<file path="config.mk">
export PLATFORM = asap7
export DESIGN_NAME = uart_tx_fifo
export DESIGN_NICKNAME = d
export VERILOG_FILES = /design/src/rtl/uart_pkg.sv /design/src/rtl/uart_sync_fifo.sv /design/src/rtl/uart_tx_fifo.sv
export SDC_FILE = /design/constraint.sdc
export NUM_CORES = 1
export LEC_CHECK = 0
export CORE_UTILIZATION = 60
export CORNER = TC
export DETAILED_ROUTE_END_ITERATION = 12
export DONT_BUFFER_PORTS = 1
export HOLD_SLACK_MARGIN = 6.0
export PLACE_DENSITY = 0.78
export SKIP_LAST_GASP = 1
export SYNTH_ARGS = -nofsm -noshare
export SYNTH_HDL_FRONTEND = slang
export SYNTH_SLANG_ARGS = --single-unit
</file>
<file path="constraint.sdc">
# times in ps, capacitances in fF
create_clock -name clk -period 330 [get_ports clk]
set_input_delay 66 -clock clk [delete_from_list [all_inputs] [get_ports clk]]
set_output_delay 66 -clock clk [all_outputs]
set_load 1 [all_outputs]
</file>
<file path="src/rtl/uart_pkg.sv">
// Shared types and elaboration helpers for the parametrised UART transmitter.
package uart_pkg;

  typedef enum logic [2:0] {
    StIdle,
    StStart,
    StData,
    StParity,
    StStop
  } uart_state_e;

  localparam int unsigned PARITY_NONE = 0;
  localparam int unsigned PARITY_ODD  = 1;
  localparam int unsigned PARITY_EVEN = 2;

  // Clocks per line bit, rounded to nearest.
  function automatic int unsigned calc_div(input int unsigned clk_freq,
                                           input int unsigned baud);
    return (clk_freq + baud / 2) / baud;
  endfunction

  function automatic int unsigned frame_bits(input int unsigned data_bits,
                                             input int unsigned parity_mode,
                                             input int unsigned stop_bits);
    return 1 + data_bits + ((parity_mode != PARITY_NONE) ? 1 : 0) + stop_bits;
  endfunction

endpackage

</file>
<file path="src/rtl/uart_sync_fifo.sv">
// Single-clock FIFO with registered level and full flag; head is read combinationally.
module uart_sync_fifo #(
  parameter int unsigned WIDTH = 8,
  parameter int unsigned DEPTH = 4
) (
  input  logic             clk,
  input  logic             rst_n,
  input  logic             push,
  input  logic [WIDTH-1:0] wdata,
  input  logic             pop,
  output logic [WIDTH-1:0] rdata,
  output logic             full,
  output logic             empty
);

  localparam int unsigned AW = (DEPTH > 1) ? $clog2(DEPTH) : 1;

  logic [WIDTH-1:0] mem_q [DEPTH];
  logic [AW-1:0]    wptr_q, rptr_q;
  logic [AW:0]      count_q, count_d;
  logic             full_q;
  logic             do_push, do_pop;

  // The registered full flag alone decides; a same-cycle pop does not admit a write.
  assign do_push = push & ~full_q;
  assign do_pop  = pop & (count_q != '0);

  always_comb begin
    count_d = count_q;
    if (do_push && !do_pop) begin
      count_d = count_q + 1'b1;
    end else if (!do_push && do_pop) begin
      count_d = count_q - 1'b1;
    end
  end

  always_ff @(posedge clk or negedge rst_n) begin
    if (!rst_n) begin
      wptr_q  <= '0;
      rptr_q  <= '0;
      count_q <= '0;
      full_q  <= 1'b0;
    end else begin
      if (do_push) wptr_q <= wptr_q + 1'b1;
      if (do_pop)  rptr_q <= rptr_q + 1'b1;
      count_q <= count_d;
      full_q  <= (count_d == (AW + 1)'(DEPTH));
    end
  end

  always_ff @(posedge clk) begin
    if (do_push) mem_q[wptr_q] <= wdata;
  end

  assign rdata = mem_q[rptr_q];
  assign full  = full_q;
  assign empty = (count_q == '0);

endmodule

</file>
<file path="src/rtl/uart_tx_fifo.sv">
// Parametrised UART transmitter with a small TX FIFO; frames are sent back to back.
module uart_tx_fifo
  import uart_pkg::*;
#(
  parameter int unsigned CLK_FREQ    = 100_000_000,
  parameter int unsigned BAUD        = 19_200,
  parameter int unsigned DATA_BITS   = 8,
  parameter int unsigned PARITY_MODE = 1,
  parameter int unsigned STOP_BITS   = 1,
  parameter int unsigned FIFO_DEPTH  = 4
) (
  input  logic                 clk,
  input  logic                 rst_n,
  input  logic                 TxD_start,
  input  logic [DATA_BITS-1:0] TxD_data,
  output logic                 TxD,
  output logic                 TxD_busy,
  output logic                 TxD_full,
  output logic                 TxD_overflow
);

  if (DATA_BITS < 5 || DATA_BITS > 9) begin : gen_bad_data_bits
    $error("uart_tx_fifo: DATA_BITS must be within 5..9");
  end
  if (PARITY_MODE > PARITY_EVEN) begin : gen_bad_parity
    $error("uart_tx_fifo: PARITY_MODE must be 0, 1 or 2");
  end
  if (STOP_BITS < 1 || STOP_BITS > 2) begin : gen_bad_stop
    $error("uart_tx_fifo: STOP_BITS must be 1 or 2");
  end
  if (FIFO_DEPTH < 2 || (FIFO_DEPTH & (FIFO_DEPTH - 1)) != 0) begin : gen_bad_depth
    $error("uart_tx_fifo: FIFO_DEPTH must be a power of 2 and at least 2");
  end

  localparam int unsigned Div     = calc_div(CLK_FREQ, BAUD);
  localparam int unsigned StopLen = STOP_BITS * Div;
  localparam int unsigned CntW    = $clog2(StopLen + 1);
  localparam int unsigned IdxW    = $clog2(DATA_BITS);

  uart_state_e          state_q;
  logic [CntW-1:0]      cnt_q;
  logic [IdxW-1:0]      idx_q;
  logic [DATA_BITS-1:0] data_q;
  logic                 txd_q;
  logic                 ovf_q;

  logic [DATA_BITS-1:0] fifo_rdata;
  logic                 fifo_full, fifo_empty;
  logic                 pop;
  logic                 bit_done, stop_done, par_bit;

  uart_sync_fifo #(
    .WIDTH (DATA_BITS),
    .DEPTH (FIFO_DEPTH)
  ) u_fifo (
    .clk   (clk),
    .rst_n (rst_n),
    .push  (TxD_start),
    .wdata (TxD_data),
    .pop   (pop),
    .rdata (fifo_rdata),
    .full  (fifo_full),
    .empty (fifo_empty)
  );

  assign bit_done  = (cnt_q == CntW'(Div - 1));
  assign stop_done = (cnt_q == CntW'(StopLen - 1));
  assign par_bit   = (PARITY_MODE == PARITY_ODD) ? ~^data_q : ^data_q;

  // One pop per frame: from idle, or chained straight out of the last stop clock.
  assign pop = ~fifo_empty & ((state_q == StIdle) | ((state_q == StStop) & stop_done));

  always_ff @(posedge clk or negedge rst_n) begin
    if (!rst_n) begin
      state_q <= StIdle;
      cnt_q   <= '0;
      idx_q   <= '0;
      data_q  <= '0;
      txd_q   <= 1'b1;
      ovf_q   <= 1'b0;
    end else begin
      ovf_q <= TxD_start & fifo_full;
      unique case (state_q)
        StIdle: begin
          if (pop) begin
            data_q  <= fifo_rdata;
            cnt_q   <= '0;
            txd_q   <= 1'b0;
            state_q <= StStart;
          end
        end
        StStart: begin
          if (bit_done) begin
            cnt_q   <= '0;
            idx_q   <= '0;
            txd_q   <= data_q[0];
            state_q <= StData;
          end else begin
            cnt_q <= cnt_q + 1'b1;
          end
        end
        StData: begin
          if (bit_done) begin
            cnt_q <= '0;
            if (idx_q == IdxW'(DATA_BITS - 1)) begin
              if (PARITY_MODE != PARITY_NONE) begin
                txd_q   <= par_bit;
                state_q <= StParity;
              end else begin
                txd_q   <= 1'b1;
                state_q <= StStop;
              end
            end else begin
              idx_q <= idx_q + 1'b1;
              txd_q <= data_q[idx_q + 1'b1];
            end
          end else begin
            cnt_q <= cnt_q + 1'b1;
          end
        end
        StParity: begin
          if (bit_done) begin
            cnt_q   <= '0;
            txd_q   <= 1'b1;
            state_q <= StStop;
          end else begin
            cnt_q <= cnt_q + 1'b1;
          end
        end
        StStop: begin
          if (stop_done) begin
            cnt_q <= '0;
            if (pop) begin
              data_q  <= fifo_rdata;
              txd_q   <= 1'b0;
              state_q <= StStart;
            end else begin
              txd_q   <= 1'b1;
              state_q <= StIdle;
            end
          end else begin
            cnt_q <= cnt_q + 1'b1;
          end
        end
        default: begin
          txd_q   <= 1'b1;
          state_q <= StIdle;
        end
      endcase
    end
  end

  assign TxD          = txd_q;
  assign TxD_busy     = (state_q != StIdle) | ~fifo_empty;
  assign TxD_full     = fifo_full;
  assign TxD_overflow = ovf_q;

endmodule
</file>
==> qor.txt, run 1 <==
worst setup path category - flop to flop
vias in the first global route - 3,212
clk buf depth - 2
syn_area_per_cell - 0.138 sq um
Worst Skew - 6.85 ps
clock slew at reported path FFs - 43 ps
Final Setup Violations - 0
CTS root buf - BUFx2
Crit path required time - 380 ps
Placement Cell Area - 56.1 sq um
max-slew violation count - 0
port buffer count - 0
most frequent cells in the layout - 51 x AO21x1, 39 x INVx1, 37 x DFFASRHQNx1, 37 x TIEHIx1, 36 x NOR2x1
Initial Util - 61.4%
Compound-Gate Fraction of Synth Area - 20.9%
Final ANT Viol Nets - 0
CTS tree - done
Max VDD drop - 0.00409 V
chip height - 11.3 um
xor-xnor portion of the synthesized cell area - 5.21%
Pleak - 49.0 nW
Ys Warns - 1
Post-DP HPWL - 589 um
minimum clock period - 316 ps
share of layout cells above drive strength 1 - 28.3%
post-synthesis simple-gate area fraction - 22.4%
drt total wl - 819 um
adder-cell share of the synthesized area - 0%
outcome - finished, final reports clean
num ports - 15
Clock Latency Late Sink - 67 ps
hold_ws - 16.9 ps
worst-path maximum fanout - 5
Die X - 11.3 um
final hold violations - 0
WP data arrival - 366 ps
Seq cells post-synth - 69
Pwr Density - 13,600 nW/um^2
area of the core - 85.3 sq um
largest net degree at the start of global routing - 38
Via Count - 3,428
post-synthesis cell count - 379
setup TNS - 0 ps
total gr overflow - 0
Non-Filler Instances - 513
Cell Rows - 34
Post-route DRC - 0
# Post-CTS Setup Buffers - 0
cell total after placement - 486
RSZ-0062 raised after global routing - no
Fillers - 440
Netlist cell types - 35
Hold Path Class - input port to flop
Rel. slew slack - 49.6%
Post-Syn Area - 52.3 sq um
DR pass1 iterations - 4
# nets final - 451
post-synthesis sequential area ratio - 44.6%
Worst-Margin Slew - 161 ps
crit path setup slack, layout - 13.9 ps
Peak Freq - 3160 MHz
CTS Buf Count - 9
wire per inst - 1.60 um
period utilization - 95.8%
H-tree lvl count - 3
die area - 129 sq um
diode count - 0
main combinational cell family by area after synthesis - simple AND/OR/NAND/NOR gates
max-cap viol count - 0
Startpoint Class - flop
Worst setup EP type - flop
Area Growth Syn to Fin - 11.8%
first-pass GRT wire length - 1420 um
Vias/cell - 6.68
Routability Congestion - 0.519
Placement Setup Slack - 9.88 ps
most common cell after layout, fill and taps aside - AO21x1
DRT iter0 DRCs - 76
cell area after layout - 58.5 sq um
CTS Sinks - 69
all-layer global routing usage - 8.53%
[stage by stage]
step / total power (W) / utilization (%)
3_5_place_dp: 0.000656 / 65.8
3_3_place_gp: 0.000652 / 65.8
5_1_grt: 0.000827 / 68.6
2_1_floorplan: 0.000638 / -
6_report: 0.000798 / 68.6
4_1_cts: 0.000800 / 68.5
[report_power, final]
| group | internal (W) | total, W | switching [W] | leakage [nW] |
|---|---|---|---|---|
| Sequential | 0.000337 | 0.000388 | 0.0000517 | 13.6 |
| Clock | 0.0000410 | 0.000145 | 0.000104 | 1.51 |
| Combinational | 0.000148 | 0.000265 | 0.000117 | 33.9 |
| Total | 0.000525 | 0.000798 | 0.000272 | 49.0 |
[worst max-delay path, stage by stage, from the launching register on]
cell	delay, ps
DFFASRHQNx1	81
OR3x1	48
OR5x1	55
OR3x1	36
OR2x2	28
XOR2x2	35
AND2x4	18
[layout make-up]
class / instances / area, sq um / area share, %
inverter: 39 / 1.71 / 2.92
timing repair buffer: 34 / 2.87 / 4.91
tap: 68 / 1.98 / 3.39
clock inverter: 7 / 0.933 / 1.60
tie: 37 / 1.62 / 2.77
clock buffer: 9 / 0.656 / 1.12
multi-input combinational: 250 / 25.4 / 43.4
sequential: 69 / 23.4 / 39.9
[flip-flops by register name, indices dropped and copies added (netlist names)]
| signal | cells |
|---|---|
| u_fifo.mem_q | 32 |
| cnt_q | 13 |
| data_q | 8 |
| idx_q | 3 |
| state_q | 3 |
| u_fifo.count_q | 3 |
| u_fifo.rptr_q | 2 |
| u_fifo.wptr_q | 2 |
| TxD | 1 |
| TxD_overflow | 1 |
| u_fifo.full | 1 |
[worst paths after layout]
check	depth (start not counted)	end	slack [ps]	from
max	6	cnt_q[12]	14	cnt_q[0]
max reg2reg	6	cnt_q[12]	14	cnt_q[0]
min reg2reg	1	TxD	56	TxD
max in group asynchronous	1	TxD	229	rst_n
min in group asynchronous	1	u_fifo.count_q[2]	24	rst_n
min	2	u_fifo.mem_q[0][2]	17	TxD_data[2]
[logic make-up after synthesis]
family,after synthesis
AND/OR/NAND/NOR,126
AO/OA/AOI/OAI,107
flip-flops,69
buffers and inverters,59
XOR/XNOR,17
other,1
[layer usage]
metal / wire length (um) / up-vias / GRT usage (%)
M7: 0 / - / 0
M6: 0 / 0 / 0
M5: 18 / 0 / 2.70
M4: 64 / 23 / 2.18
M3: 423 / 149 / 17.6
M2: 313 / 1888 / 19.2
M1: - / 1368 / -
[what timing repair did]
action / in CTS / in global routing
endpoints found under the setup margin: 0 / 12
hold buffers: 10 / 1
hold endpoints to repair: 69 / 1
gates resized for setup: 0 / 1
[cells in the mapped netlist]
cell type / n / area, sq um
NAND2x1: 21 / 1.84
OR5x1: 1 / 0.117
AND3x1: 10 / 0.875
AO221x1: 1 / 0.146
NAND2x2: 1 / 0.146
OR2x2: 4 / 0.350
AND5x1: 5 / 0.583
AOI21x1: 13 / 1.52
NOR2x1: 36 / 3.15
DFFHQNx1: 32 / 9.33
OR4x2: 1 / 0.117
INVx1: 39 / 1.71
OA21x2: 8 / 0.816
AND2x4: 1 / 0.146
OR3x1: 12 / 1.05
AOI22x1: 1 / 0.146
NOR3x1: 2 / 0.321
TIEHIx1: 1 / 0.0437
BUFx3: 1 / 0.0875
XOR2x2: 4 / 0.642
OR4x1: 3 / 0.306
AND2x2: 17 / 1.49
OAI21x1: 9 / 1.05
DFFASRHQNx1: 37 / 14.0
BUFx6f: 5 / 0.729
XNOR2x2: 13 / 2.08
AO32x1: 1 / 0.117
OA22x2: 1 / 0.146
OA211x2: 20 / 2.33
AO21x1: 52 / 4.55
BUFx4f: 1 / 0.117
AO21x2: 1 / 0.102
AND4x1: 8 / 0.816
AND3x2: 4 / 0.408
BUFx2: 13 / 0.948
Power figures use the tool's default switching activity.
==> run 2, diff against run 1 <==
--- a/config.mk
+++ b/config.mk
@@ -12,4 +12,5 @@
 export HOLD_SLACK_MARGIN = 6.0
 export PLACE_DENSITY = 0.78
+export RECOVER_POWER = 100
 export SKIP_LAST_GASP = 1
 export SYNTH_ARGS = -nofsm -noshare
==> constraint.sdc (replaced) <==
# times in ps, capacitances in fF
create_clock -name clk -period 330 [get_ports clk]
set_input_delay 0 -clock clk [delete_from_list [all_inputs] [get_ports clk]]
set_output_delay 0 -clock clk [all_outputs]
set_load 1 [all_outputs]
==> run 2 against run 1 <==
Design area grew 6.7%. Die area is the same. Sequential share of layout area shrank 2.5 points. Critical endpoint is now cnt_q[7]. Largest cell class unchanged.
==> qor.txt, run 2 (same netlist as run 1, synthesis figures left out) <==
WP data arrival - 366 ps (about the same)
diode count - 0 (unchanged)
# nets final - 506 (+12%)
RSZ-0062 raised after global routing - no
max-cap viol count - 0 (unchanged)
max-slew violation count - 0 (unchanged)
Rel. slew slack - 51.2% (+1.6 points)
drt total wl - 935 um (+14%)
Worst-Margin Slew - 156 ps (-5.18 ps)
Register-to-Register Path Depth - 6 (unchanged)
Slowest-stage cell, CP - DFFASRHQNx1
worst-path maximum fanout - 7 (+2)
most frequent cells in the layout - 81 x BUFx2, 52 x AO21x1, 39 x INVx1
Hold Crit Start - TxD_start
Top Registers - u_fifo.mem_q (32), cnt_q (13), data_q (8)
cell area after layout - 62.4 sq um (+6.7%)
WL M3 - 509 um (+20%)
Final Power - 0.000852 W (+6.8%)
port buffer count - 0 (unchanged)
all-layer global routing usage - 9.73% (+1.2 points)
share of layout cells above drive strength 1 - 35.8% (+7.5 points)
clock slew at reported path FFs - 40 ps (-3 ps)
crit-path cells - AND3x1 > AO21x1 > OR4x2 > OR3x1 > NAND2x1 > AND3x2
Final ANT Viol Nets - 0 (unchanged)
Post-route DRC - 0 (unchanged)
Clock Latency Late Sink - 67 ps (about the same)
most common cell after layout, fill and taps aside - BUFx2
final core utilization - 73.2% (+4.6 points)
Routability Congestion - 0.519 (unchanged)
Reg2Reg Setup Slack - 13 ps (about the same)
Biggest register - u_fifo.mem_q
die area - 129 sq um (unchanged)
final hold violations - 0 (unchanged)
first-pass GRT wire length - 1610 um (+13%)
Via Count - 3,693 (+7.7%)
vias in the first global route - 3,560 (+11%)
CP Buf/Inv Count - 0 (unchanged)
CTS Buf Count - 9 (unchanged)
DR pass1 iterations - 4 (unchanged)
Worst setup EP type - flop
Fillers - 414 (-5.9%)
Worst Skew - 8.05 ps (+1.19 ps)
wire per inst - 1.65 um (+3.1%)
Pleak - 52.4 nW (+6.9%)
total gr overflow - 0 (unchanged)
Multi-input gate area - 25.3 sq um (-0.12%)
Worst path top cell family by delay - simple AND/OR/NAND/NOR gates
CTS root buf - BUFx2
Post-DP HPWL - 589 um (unchanged)
CP peak stage delay - 81 ps (about the same)
outcome - finished, final reports clean
Startpoint Class - flop
M4 WL - 74 um (+16%)
setup TNS - 0 ps (unchanged)
register area - 23.4 sq um (unchanged)
Vias/cell - 6.50 (-2.7%)
worst setup path category - flop to flop
Peak Freq - 3150 MHz (-0.43%)
worst reg2reg startpoint - state_q[0]
Crit path required time - 379 ps (about the same)
Placement Cell Area - 56.1 sq um (unchanged)
WHS Path Cells - 6 (+4)
Max VDD drop - 0.00456 V (+12%)
area of the core - 85.3 sq um (unchanged)
Cell Rows - 34 (unchanged)
Area Growth Syn to Fin - 19.2%
Pwr Density - 13,700 nW/um^2 (+0.17%)
CTS Sinks - 69 (unchanged)
largest net degree at the start of global routing - 38 (unchanged)
CTS tree - done
M2 wire length - 327 um (+4.5%)
# Post-CTS Setup Buffers - 0 (unchanged)
chip height - 11.3 um (unchanged)
period utilization - 96.2% (+0.42 points)
crit path setup slack, layout - 12.6 ps (-1.38 ps)
num ports - 15 (unchanged)
minimum clock period - 317 ps (+1.38 ps)
Die X - 11.3 um (unchanged)
H-tree lvl count - 3 (unchanged)
Hold Path Sink - TxD_overflow
DRT iter0 DRCs - 78 (+2.6%)
clk buf depth - 2 (unchanged)
Final Setup Violations - 0 (unchanged)
Placement Setup Slack - 9.88 ps (unchanged)
worst reg2reg endpoint - cnt_q[7]
Hold Path Class - input port to flop
max FFs per register - 32 (unchanged)
Initial Util - 61.4% (unchanged)
==> run 2: routing by layer <==
layer  share of wire (%)  global-route usage, %  vias to the layer above
M7                     0                      0                        -
M6                     0                      0                        0
M5                   2.5                   2.93                        0
M4                   7.9                   2.09                       24
M3                    54                   21.4                      190
M2                    35                   20.8                     2001
M1                     -                      -                     1478
==> run 2: metrics by stage <==
step	hold WS, ps	instances
3_3_place_gp	-20.6	486
4_1_cts	6.22	567
3_5_place_dp	-20.7	486
5_1_grt	11.4	568
6_report	15.2	568
2_1_floorplan	-26.7	415
==> run 2: repair_timing <==
action	in CTS	in global routing
gates resized for setup	0	1
hold endpoints to repair	75	2
hold buffers	65	1
endpoints found under the setup margin	0	12
==> run 2: area by class of cell <==
class	count	area share, %
clock buffers	9	1.05
tie cells	37	2.59
clock inverters	7	1.50
flip-flops and latches	69	37.4
inverters	39	2.73
multi-input cells	250	40.6
repair buffers	89	10.9
well taps	68	3.18
==> run 2: power by group <==
part	internal [W]	leakage, nW	switching, W
logic	0.000182	37.3	0.000135
clock network	0.0000410	1.51	0.000105
registers	0.000337	13.6	0.0000530
==> run 2: worst min-delay path, cell delays in order <==
cell and delay, ps:
BUFx2 15, BUFx2 17, BUFx2 17, BUFx2 18, AND2x2 18, BUFx2 18
==> run 2: how the worst max path moves through the flow <==
stage,start,end,slack (ps),cells past startpoint
after CTS,cnt_q[0],u_fifo.count_q[2],6,7
after global routing,cnt_q[0],TxD,5,7
final,state_q[0],cnt_q[7],13,6
after global placement,cnt_q[0],u_fifo.count_q[1],15,7
after floorplan,state_q[2],cnt_q[7],18,7
after detailed placement,cnt_q[0],u_fifo.count_q[1],10,7
==> run 3, diff against run 2 <==
==> constraint.sdc (replaced) <==
# times in ps, capacitances in fF
create_clock -name clk -period 330 [get_ports clk]
set_input_delay 66 -clock clk [delete_from_list [all_inputs] [get_ports clk]]
set_output_delay 66 -clock clk [all_outputs]
set_load 1 [all_outputs]
==> run 3 against run 2 <==
Fmax is 0.17% lower. Core utilization is 4.7 points lower. Clock-buffer cell count stayed put. Cell count is 9.7% lower. Critical path depth stayed put. Critical path type unchanged.
==> qor.txt, run 3 (same netlist as run 1, synthesis figures left out) <==
RSZ-0062 raised after global routing - no
Placement Cell Area - 56.1 sq um (unchanged)
Pleak - 48.5 nW (-7.4%)
Worst-Margin Slew - 160 ps (+4.15 ps)
clk buf depth - 2 (unchanged)
wire per inst - 1.60 um (-3.0%)
max FFs per register - 32 (unchanged)
DR pass1 iterations - 4 (unchanged)
CTS Buf Count - 9 (unchanged)
share of layout cells above drive strength 1 - 27.9% (-7.9 points)
first-pass GRT wire length - 1420 um (-12%)
Hold Path Class - input port to flop
Hold Crit Start - TxD_data[2]
drt total wl - 819 um (-12%)
worst reg2reg startpoint - state_q[0]
# Post-CTS Setup Buffers - 0 (unchanged)
Rel. slew slack - 49.9% (-1.3 points)
Post-DP HPWL - 589 um (unchanged)
clock slew at reported path FFs - 43 ps (+3 ps)
WP data arrival - 367 ps (about the same)
# nets final - 451 (-11%)
Clock Latency Late Sink - 67 ps (about the same)
Worst Skew - 6.98 ps (-1.07 ps)
Top Registers - u_fifo.mem_q (32), cnt_q (13), data_q (8)
area of the core - 85.3 sq um (unchanged)
CTS Sinks - 69 (unchanged)
WL M3 - 419 um (-18%)
Biggest register - u_fifo.mem_q
outcome - finished, final reports clean
largest net degree at the start of global routing - 38 (unchanged)
Cell Rows - 34 (unchanged)
H-tree lvl count - 3 (unchanged)
Crit path required time - 379 ps (about the same)
die area - 129 sq um (unchanged)
diode count - 0 (unchanged)
port buffer count - 0 (unchanged)
all-layer global routing usage - 8.53% (-1.2 points)
final hold violations - 0 (unchanged)
Startpoint Class - flop
most common cell after layout, fill and taps aside - AO21x1
Worst setup EP type - flop
Post-route DRC - 0 (unchanged)
chip height - 11.3 um (unchanged)
CTS root buf - BUFx2
Area Growth Syn to Fin - 11.5%
max-cap viol count - 0 (unchanged)
vias in the first global route - 3,212 (-9.8%)
minimum clock period - 318 ps (+0.542 ps)
most frequent cells in the layout - 52 x AO21x1, 39 x INVx1, 37 x DFFASRHQNx1, 37 x TIEHIx1, 36 x NOR2x1
Max VDD drop - 0.00409 V (-10%)
worst-path maximum fanout - 7 (unchanged)
Die X - 11.3 um (unchanged)
Via Count - 3,412 (-7.6%)
Pwr Density - 13,700 nW/um^2 (about the same)
Fillers - 442 (+6.8%)
period utilization - 96.4% (+0.16 points)
worst setup path category - flop to flop
num ports - 15 (unchanged)
M4 WL - 68 um (-8.1%)
Final Setup Violations - 0 (unchanged)
total gr overflow - 0 (unchanged)
crit-path cells - AND3x1 > AO21x1 > OR4x2 > OR3x1 > NAND2x1 > AND3x2
Vias/cell - 6.65 (+2.3%)
M2 wire length - 313 um (-4.3%)
CTS tree - done
CP peak stage delay - 81 ps (about the same)
max-slew violation count - 0 (unchanged)
Routability Congestion - 0.519 (unchanged)
Slowest-stage cell, CP - DFFASRHQNx1
cell area after layout - 58.4 sq um (-6.4%)
Peak Freq - 3140 MHz (-0.17%)
Final ANT Viol Nets - 0 (unchanged)
DRT iter0 DRCs - 90 (+15%)
setup TNS - 0 ps (unchanged)
Initial Util - 61.4% (unchanged)
Critical Path Start - state_q[0]
==> run 3: changes by cell type in the layout (fill, tap and decap cells not counted) <==
cell   previous run  this run
BUFx2            81        26
==> run 3: worst max-delay path: cells and delay by family, from the launching register on <==
| family | cells | cell delay, ps |
|---|---|---|
| flip-flops | 1 | 81 |
| AND/OR/NAND/NOR | 5 | 174 |
| AO/OA/AOI/OAI | 1 | 44 |
==> run 3: final timing paths <==
| kind | to | slack (ps) | cells after the start |
|---|---|---|---|
| max | cnt_q[7] | 12 | 6 |
| min | u_fifo.mem_q[0][2] | 17 | 2 |
| max reg2reg | cnt_q[7] | 12 | 6 |
| min reg2reg | TxD | 57 | 1 |
| max in group asynchronous | TxD | 230 | 1 |
| min in group asynchronous | u_fifo.count_q[2] | 24 | 1 |
==> run 3: final cells by class <==
cell class | count | area (sq um) | area share, %
Clock buffer | 9 | 0.656 | 1.12
Clock inverter | 7 | 0.933 | 1.60
Inverter | 39 | 1.71 | 2.92
Multi-Input combinational cell | 250 | 25.3 | 43.4
Sequential cell | 69 | 23.4 | 40.0
Tap cell | 68 | 1.98 | 3.40
Tie cell | 37 | 1.62 | 2.77
Timing Repair Buffer | 34 | 2.78 | 4.77
==> run 3: repair_timing <==
action,in CTS,in global routing
setup endpoints to repair,0,12
endpoints found under the hold margin,69,1
hold buffers,10,1
resized for setup,0,1
==> run 3: power breakdown <==
part           internal, W  leakage [nW]  switching (W)
logic             0.000147          33.5       0.000117
registers         0.000337          13.6      0.0000517
clock network    0.0000410          1.51       0.000104
total             0.000525          48.5       0.000272
==> run 3: metrics by stage <==
stage | hold slack [ps] | power, W | worst slack (ps) | util [%] | std cells
global placement | 45.4 | 0.000652 | 14.8 | 65.8 | 486
global route | 12.4 | 0.000826 | 5.68 | 68.5 | 513
finish | 17.1 | 0.000797 | 12.0 | 68.5 | 513
floorplan | 39.3 | 0.000638 | 17.8 | - | 415
detailed placement | 45.3 | 0.000656 | 9.88 | 65.8 | 486
CTS | 9.14 | 0.000800 | 6.03 | 68.5 | 512
==> run 3: per-layer routing <==
layer	track usage, %	share of wire (%)
M2	19.2	38
M3	17.6	51
M4	2.18	8.3
M5	2.70	2.2
M6	0	0
M7	0	0
